`src/rtl/csr_counter_file_if.sv`:
```
// CSR access port between the CSR instruction path (master) and the counter/timer CSR file (slave).
interface csr_counter_file_if #(
    parameter int XLEN = 32
);
    logic            csr_rd_en_i;
    logic            csr_wr_en_i;
    logic [11:0]     csr_addr_i;
    logic [XLEN-1:0] csr_wdata_i;
    logic [XLEN-1:0] csr_rdata_o;
    logic            csr_rvalid_o;
    logic            csr_err_o;

    modport master (
        output csr_rd_en_i, csr_wr_en_i, csr_addr_i, csr_wdata_i,
        input  csr_rdata_o, csr_rvalid_o, csr_err_o
    );

    modport slave (
        input  csr_rd_en_i, csr_wr_en_i, csr_addr_i, csr_wdata_i,
        output csr_rdata_o, csr_rvalid_o, csr_err_o
    );
endinterface

```
`src/rtl/csr_counter_file.sv`:
```
// Machine-mode cycle/instret counters with mcountinhibit, accessed over a registered CSR port.
module csr_counter_file #(
    parameter int XLEN = 32
) (
    input  logic             clk,
    input  logic             rst_n,
    input  logic             retire_i,
    csr_counter_file_if.slave csr
);
    localparam logic [11:0] A_MCYCLE    = 12'hB00;
    localparam logic [11:0] A_MCYCLEH   = 12'hB80;
    localparam logic [11:0] A_MINSTRET  = 12'hB02;
    localparam logic [11:0] A_MINSTRETH = 12'hB82;
    localparam logic [11:0] A_CYCLE     = 12'hC00;
    localparam logic [11:0] A_CYCLEH    = 12'hC80;
    localparam logic [11:0] A_INSTRET   = 12'hC02;
    localparam logic [11:0] A_INSTRETH  = 12'hC82;
    localparam logic [11:0] A_INHIBIT   = 12'h320;

    logic [2*XLEN-1:0] mcycle_q, minstret_q;
    logic              inh_cy_q, inh_ir_q;

    logic              sel_cy_lo, sel_cy_hi, sel_ir_lo, sel_ir_hi, sel_inh;
    logic              is_alias, mapped, access, err, wr_ok;
    logic [XLEN-1:0]   rdata_nxt;

    logic [XLEN-1:0]   rdata_p1;
    logic              vld_p1, err_p1;

    // Write on a half wins over the increment; a high-half write drops this cycle's carry.
    function automatic logic [2*XLEN-1:0] cnt_next(
        input logic [2*XLEN-1:0] cur,
        input logic              inc,
        input logic              wr_lo,
        input logic              wr_hi,
        input logic [XLEN-1:0]   wdata
    );
        logic [2*XLEN-1:0] sum;
        sum = cur + {{(2*XLEN-1){1'b0}}, inc};
        if (wr_lo)
            cnt_next = {cur[2*XLEN-1:XLEN], wdata};
        else if (wr_hi)
            cnt_next = {wdata, sum[XLEN-1:0]};
        else
            cnt_next = sum;
    endfunction

    always_comb begin
        sel_cy_lo = (csr.csr_addr_i == A_MCYCLE)    || (csr.csr_addr_i == A_CYCLE);
        sel_cy_hi = (csr.csr_addr_i == A_MCYCLEH)   || (csr.csr_addr_i == A_CYCLEH);
        sel_ir_lo = (csr.csr_addr_i == A_MINSTRET)  || (csr.csr_addr_i == A_INSTRET);
        sel_ir_hi = (csr.csr_addr_i == A_MINSTRETH) || (csr.csr_addr_i == A_INSTRETH);
        sel_inh   = (csr.csr_addr_i == A_INHIBIT);
        is_alias  = (csr.csr_addr_i[11:8] == 4'hC);
        mapped    = sel_cy_lo || sel_cy_hi || sel_ir_lo || sel_ir_hi || sel_inh;
        access    = csr.csr_rd_en_i || csr.csr_wr_en_i;
        err       = access && (!mapped || (csr.csr_wr_en_i && is_alias));
        wr_ok     = csr.csr_wr_en_i && !err;

        rdata_nxt = '0;
        if (csr.csr_rd_en_i && !err) begin
            if (sel_cy_lo)      rdata_nxt = mcycle_q[XLEN-1:0];
            else if (sel_cy_hi) rdata_nxt = mcycle_q[2*XLEN-1:XLEN];
            else if (sel_ir_lo) rdata_nxt = minstret_q[XLEN-1:0];
            else if (sel_ir_hi) rdata_nxt = minstret_q[2*XLEN-1:XLEN];
            else begin
                rdata_nxt[0] = inh_cy_q;
                rdata_nxt[2] = inh_ir_q;
            end
        end
    end

    // p0 -> p1: counters, inhibit and the registered access response
    always_ff @(posedge clk or negedge rst_n) begin
        if (!rst_n) begin
            mcycle_q   <= '0;
            minstret_q <= '0;
            inh_cy_q   <= 1'b0;
            inh_ir_q   <= 1'b0;
            rdata_p1   <= '0;
            vld_p1     <= 1'b0;
            err_p1     <= 1'b0;
        end else begin
            mcycle_q   <= cnt_next(mcycle_q, !inh_cy_q, wr_ok && sel_cy_lo,
                                   wr_ok && sel_cy_hi, csr.csr_wdata_i);
            minstret_q <= cnt_next(minstret_q, retire_i && !inh_ir_q, wr_ok && sel_ir_lo,
                                   wr_ok && sel_ir_hi, csr.csr_wdata_i);
            if (wr_ok && sel_inh) begin
                inh_cy_q <= csr.csr_wdata_i[0];
                inh_ir_q <= csr.csr_wdata_i[2];
            end
            rdata_p1   <= rdata_nxt;
            vld_p1     <= access;
            err_p1     <= err;
        end
    end

    assign csr.csr_rdata_o  = rdata_p1;
    assign csr.csr_rvalid_o = vld_p1;
    assign csr.csr_err_o    = err_p1;
endmodule

```
`src/flat_wrapper.sv`:
```
// flat-port wrapper written by rule: the top's interface ports become plain ports
module csr_counter_file_flat 
#(
    parameter int XLEN = 32
)
  (clk, rst_n, retire_i, csr_csr_rd_en_i, csr_csr_wr_en_i, csr_csr_addr_i, csr_csr_wdata_i, csr_csr_rdata_o, csr_csr_rvalid_o, csr_csr_err_o);
  csr_counter_file_if #(.XLEN(XLEN)) csr_i ();
  input  logic clk;
  input  logic rst_n;
  input  logic retire_i;
  input wire logic [$bits(csr_i.csr_rd_en_i)-1:0] csr_csr_rd_en_i;
  input wire logic [$bits(csr_i.csr_wr_en_i)-1:0] csr_csr_wr_en_i;
  input wire logic [$bits(csr_i.csr_addr_i)-1:0] csr_csr_addr_i;
  input wire logic [$bits(csr_i.csr_wdata_i)-1:0] csr_csr_wdata_i;
  output wire logic [$bits(csr_i.csr_rdata_o)-1:0] csr_csr_rdata_o;
  output wire logic [$bits(csr_i.csr_rvalid_o)-1:0] csr_csr_rvalid_o;
  output wire logic [$bits(csr_i.csr_err_o)-1:0] csr_csr_err_o;
  assign csr_i.csr_rd_en_i = csr_csr_rd_en_i;
  assign csr_i.csr_wr_en_i = csr_csr_wr_en_i;
  assign csr_i.csr_addr_i = csr_csr_addr_i;
  assign csr_i.csr_wdata_i = csr_csr_wdata_i;
  assign csr_csr_rdata_o = csr_i.csr_rdata_o;
  assign csr_csr_rvalid_o = csr_i.csr_rvalid_o;
  assign csr_csr_err_o = csr_i.csr_err_o;
  csr_counter_file #(.XLEN(XLEN)) u_core (.clk(clk), .rst_n(rst_n), .retire_i(retire_i), .csr(csr_i));
endmodule
```
`config.mk`:
```
export PLATFORM = asap7
export DESIGN_NAME = csr_counter_file_flat
export DESIGN_NICKNAME = d
export VERILOG_FILES = /design/src/rtl/csr_counter_file_if.sv /design/src/rtl/csr_counter_file.sv /design/src/flat_wrapper.sv
export SDC_FILE = /design/constraint.sdc
export NUM_CORES = 1
export LEC_CHECK = 0
export BUFFER_PORTS_ARGS = -buffer_cell BUFx2_ASAP7_75t_R
export CAP_MARGIN = 20
export CORE_MARGIN = 1.2
export CORE_UTILIZATION = 37
export CORNER = TC
export CTS_CLUSTER_SIZE = 40
export DETAILED_ROUTE_END_ITERATION = 12
export HOLD_SLACK_MARGIN = 3.0
export MAX_ROUTING_LAYER = M5
export PLACE_DENSITY = 0.62
export SLEW_MARGIN = 20
export SYNTH_ARGS = -nofsm -noshare
export SYNTH_HDL_FRONTEND = slang
export SYNTH_SLANG_ARGS = --single-unit
```
`constraint.sdc`:
```
# times in ps, capacitances in fF
create_clock -name clk -period 340 [get_ports clk]
set_clock_uncertainty 15 [all_clocks]
set_input_delay 34 -clock clk [delete_from_list [all_inputs] [get_ports clk]]
set_output_delay 34 -clock clk [all_outputs]
set_load 5 [all_outputs]
```
Word-level counts from Yosys, hierarchy flattened
Index checks and enable logic that the tools add are counted.
W data, S select, Z words.
Storage, ports and cells
  register bits after elaboration: 164
  latch bits: 0
  bits in writable memories: 0
  ROM bits: 0
  input bits: 49
  output and inout bits: 34
  logic and storage cells: 57
  memories: 0
Cells by class
  $add $sub $neg: 2
  multipliers: 0
  div/mod/pow operators: 0
  magnitude comparators: 0
  equality and inequality tests: 10
  shifts and indexed selects: 0
  multiplexer cells: 12
  bitwise operators: 0
  reductions and logical operators: 24
Operators by type and width (count)
  $mux W32: 6
  $add A64 B1 Y64: 2
  $mux W64: 2
  $eq A12 B12 Y1 const B: 8
  $mux W29: 1
  $eq A12 B10 Y1 const B: 1
  $logic_and A1 B1 Y1: 10
  $logic_or A1 B1 Y1: 10
  $eq A4 B4 Y1 const B: 1
  $logic_not A1 Y1: 4
  $mux W1: 3

Logic depth before layout (Yosys ltp)
  depth in word-level cells: 14
  gate-level depth with buffers: 10
  gate-level depth less buffers: 6

Worst setup path before layout
Ideal clock, no wire load.
  path kind: flip-flop to flip-flop
  start: reg u_core.mcycle_q[3]
  end: reg u_core.mcycle_q[48]
  setup time: 27.2 ps
  arrival time: 343.3 ps
  required time: 297.8 ps
  path slack: -45.5 ps
  stages on the path, launching flop included: 9
  buffers on the path: 2
  period minus slack after synthesis: 385.5 ps
  cells stage by stage: DFFASRHQNx1 -> OR2x2 -> OR5x1 -> BUFx2 -> OR3x1 -> OR5x1 -> BUFx2 -> OA211x2 -> AOI211x1
On the way
  word-level cells in the longest chain between the ends: 2
RTL lines
  from (decl): line csr_counter_file.sv:20  | logic [2*XLEN-1:0] mcycle_q, minstret_q;
  from (signal assigned): line csr_counter_file.sv:84  | mcycle_q <= cnt_next(mcycle_q, !inh_cy_q, wr_ok && sel_cy_lo,
  $add A64 B1 Y64: line csr_counter_file.sv:39  | sum = cur + {{(2*XLEN-1){1'b0}}, inc};
  $mux W64: line csr_counter_file.sv:42  | else if (wr_hi)
Every way passes these cells.
A chain may end at the register's enable or synchronous reset.

Final worst setup path
  start: reg u_core.minstret_q[16]
  end: reg u_core.minstret_q[54]
On the way
  word-level cells in the longest chain between the ends: 2
RTL lines
  from (decl): line csr_counter_file.sv:20
  from (signal assigned): line csr_counter_file.sv:86  | minstret_q <= cnt_next(minstret_q, retire_i && !inh_ir_q, wr_ok && sel_ir_lo,
  $add A64 B1 Y64: line csr_counter_file.sv:39
  $mux W64: line csr_counter_file.sv:42
Every way passes these cells.

==> metrics.md <==
| Metric | Value |
|---|---|
| Status | finished with violations |
| Failing checks | setup timing |
| Final hold vios | 0 |
| IO buf count | between 80 and 90 |
| CTS buffer count | 17 |
| Clk Latency, worst-skew pair | 95 ps |
| Ys flop type | DFFASRHQNx1 |
| Reg clk slew, reported paths | about 16 ps |
| Fraction of layout cells with a size suffix above 1 | 41.47% |
| Root Driver | BUFx8 |
| Area delta synth->final | 29.04% |
| Capturing point of the worst reg2reg path | u_core.minstret_q[54] |
| Reg-to-Reg Start | u_core.minstret_q[16] |
| Via density | around 8.3 |
| Multi-input gate area | ~100 um2 |
| Sequential share of power | 30.3% |
| Final-layout fill cell count | 2502 |
| Rows | around 80 |
| CP startpoint kind | flip-flop |
| Placed Cells | around 1900 |
| WP buf/inv | 0 |
| Mapped cell area | between 150 and 200 um2 |
| I/O pins | 83 |
| CP Class | flip-flop to flip-flop |
| FF+latch count, synth | 164 |
| Clk pwr share | between 40% and 50% |
| Starting Density | a little under two fifths |
| Die outline height | roughly 25 um |
| Core area | between 400 and 500 um2 |
| Final min period | between 300 and 400 ps |
| Largest family of logic cells by synthesized area | simple AND/OR/NAND/NOR gates |
| P_int | ~0.89 mW |
| Total Routing Usage GR | between 10% and 20% |
| Xor/xnor cell area share of the yosys netlist | under 10% |
| Final setup violation count | 85 |
| Hold Crit Endpoint | u_core.minstret_q[8] |
| Slack of the critical path | -36.34 ps |
| Max Clock Freq | 2657 MHz |
| Post-synthesis sequential area ratio | about a third |
| R2R Setup Slk | -36 ps |
| Commonest non-fill, non-tap cell in the layout | BUFx3 |
| WHS | approximately 5.7 ps |
| Final Max Tran Viols | 0 |
| Slowest stage cell on the critical path | DFFASRHQNx1 |
| Max_cap viols | 0 |
| Post-synthesis compound-gate area fraction | approximately a quarter |
| Clock Tree Buf Depth | 2 |
| DP Area | 212.1 um2 |
| Gpl congestion | between 0.7 and 0.8 |
| Final instance count without filler cells | 2096 |
| Logic pwr share | between 20% and 30% |
| Vias in the first global route | 14630 |
| Worst Reg-to-Reg Cells | 6 |
| WL per Instance | around 3.1 um |
| Synth unique cells | 40 |
| Final period util | 110.7% |
| Warnings from Yosys | 1 |
| CTS Sinks | 164 |
| N_diodes | 0 |
| CP required | 396 ps |
| NetSw | between 0.4 and 0.5 mW |
| Drt pass-1 iters | 6 |
| DR iter-0 viols | about 480 |
| Lkg Pwr | between 200 and 250 nW |
| Mapped Avg Cell Area | about 0.13 um2 |
| Vias | ~17000 |
| H-tree levels | 4 |
| Crit. End Element | flip-flop |
| First-pass GRT wire length | 9.171 mm |
| Cells after Synth | 1394 |
| # DRC | 0 |
| Async set-reset flop share out of synthesis | 100.0% |
| Worst Path Arrival | 433 ps |
| Cell breakdown of the critical path | OR4x1, OR3x1, OR4x1, OR5x1, OR4x1, OA211x2 |
| Post-synthesis simple-gate area fraction | approximately 28% |
| Routed wire length | ~6.5 mm |
| Hold Path Depth | 4 |
| Largest net degree at the start of global routing | 90 |
| Net Sw Frac | 33.91% |
| Max VDD drop | between 0.005 and 0.006 V |
| Slew @ Worst Pin | approximately 190 ps |
| Most used cell, CP | OR4x1 |
| Pwr dens | slightly below 6000 nW/um2 |
| Max incr delay on CP | 75 ps |
| Remaining antenna violation count after routing | 0 |
| GRT Residual Overflow | 0 |
| DP HPWL | 4.650 mm |
| Max_slew headroom | 39.87% |
| RSZ-0062 raised after global routing | true |
| Die width | 24.51 um |
| Crit-path leading delay family | simple AND/OR/NAND/NOR gates |
| Seq. cell area | 62.17 um2 |
| Final Cell Area | roughly 230 um2 |
| Min-delay src | csr_csr_wdata_i[8] |
| CTS tree | built |
| DIE AREA | about 600 um2 |
| Most frequent cells in the layout | BUFx3, BUFx2, DFFASRHQNx1, TIEHIx1, INVx1 |
| Adder-cell share of the synthesized area | 0% |
| Hold WC Path Type | input port to flip-flop |
| # nets final | just under 2000 |
| Critical path peak fanout | 5 |
-- cells in the mapped netlist, drive strengths merged, types with 4 or more instances --
| master | count | share of area [%] |
|---|---|---|
| XOR2 | 4 | 0.35 |
| OAI21 | 32 | 2.1 |
| OR4 | 112 | 6.3 |
| AND2 | 60 | 2.9 |
| AOI21 | 9 | 0.58 |
| OA211 | 68 | 4.4 |
| BUF | 125 | 5.2 |
| OAI22 | 21 | 1.7 |
| AOI211 | 6 | 0.58 |
| OR2 | 20 | 0.97 |
| NOR3 | 12 | 1.1 |
| AO21 | 113 | 5.5 |
| INV | 142 | 3.4 |
| OA21 | 69 | 3.9 |
| AND3 | 59 | 2.9 |
| AO32 | 11 | 0.71 |
| XNOR2 | 43 | 3.8 |
| OR5 | 49 | 3.2 |
| DFFASRHQN | 164 | 34 |
| NAND2 | 78 | 3.8 |
| AOI22 | 36 | 2.9 |
| NAND3 | 9 | 0.80 |
| NOR2 | 21 | 1.0 |
| AO22 | 19 | 1.4 |
| AO33 | 5 | 0.40 |
| OR3 | 74 | 3.6 |
| AND4 | 19 | 1.1 |
-- tightest hold or removal path: stages --
cell and delay [ps]:
BUFx2 15, BUFx2 23, BUFx2 30, AO22x1 26
-- stage by stage --
stage | worst slack [ps] | power [mW] | TNS [ps] | util (%)
after floorplan | -42.21 | 0.5628 | -784.6 | -
after global placement | -20.70 | 0.6428 | -596.6 | 44.02
after detailed placement | -21.97 | 0.6440 | -710.7 | 44.02
after CTS | -20.52 | 1.340 | -506.7 | 47.65
after global routing | -37.91 | 1.383 | -1606 | 48.43
final | -36.34 | 1.348 | -1213 | 48.43
-- power by group through the flow --
| stage | combinational [mW] | clock, mW | sequential, mW |
|---|---|---|---|
| after global placement | 0.226 | 0 | 0.417 |
| after global routing | 0.282 | 0.693 | 0.408 |
| after floorplan | 0.140 | 0 | 0.423 |
| after CTS | 0.262 | 0.669 | 0.408 |
| after detailed placement | 0.227 | 0 | 0.417 |
| final | 0.272 | 0.668 | 0.408 |
-- cell families after synthesis --
logic type | count (synthesis)
xor+xnor | 47
buf+inv | 267
simple gates | 514
flops | 164
compound gates | 401
other cells | 1
-- worst max path at each step --
| stage | cells past startpoint | endpoint | startpoint |
|---|---|---|---|
| detailed placement | 8 | u_core.minstret_q[45] | u_core.minstret_q[10] |
| global placement | 7 | u_core.minstret_q[61] | u_core.minstret_q[10] |
| finish | 6 | u_core.minstret_q[54] | u_core.minstret_q[16] |
| global route | 7 | u_core.minstret_q[61] | u_core.minstret_q[9] |
| floorplan | 9 | u_core.minstret_q[56] | u_core.minstret_q[8] |
| CTS | 7 | u_core.minstret_q[61] | u_core.minstret_q[4] |
-- area by class of cell --
| class | count | share of cell area (%) |
|---|---|---|
| Tie cell | 164 | 3.074 |
| Tap cell | 162 | 2.024 |
| Sequential cell | 164 | 26.64 |
| Clock buffer | 17 | 2.274 |
| Inverter | 142 | 2.662 |
| Timing Repair Buffer | 468 | 17.51 |
| Multi-Input combinational cell | 964 | 44.64 |
| Clock inverter | 15 | 1.168 |
-- sequential cells by signal, summed over array words and instances, names as in the netlist --
signal and flops:
u_core.csr.csr_err_o 1, u_core.mcycle_q 64, u_core.minstret_q 64, u_core.inh_ir_q 1, u_core.inh_cy_q 1, u_core.csr.csr_rvalid_o 1, u_core.csr.csr_rdata_o 32
-- repair_timing --
item / in CTS / in global routing
gates resized for setup: 14 / 25
setup endpoints to repair: 73 / 83
hold buffers: 98 / 12
setup buffers: 19 / 25
hold endpoints to repair: 292 / 27
cloned: 3 / 0
pin swaps: 46 / 65
-- routing by layer --
layer,part of all wire (%),vias to the layer above,wire length (um),GRT usage [%]
M7,0,-,0,-
M6,0,0,0,-
M5,2.8,0,179,2.991
M4,15,131,971,4.069
M3,48,1622,3118,25.75
M2,34,9634,2190,30.02
M1,-,5992,-,-
Note: power is estimated with default switching activity, not from simulation.
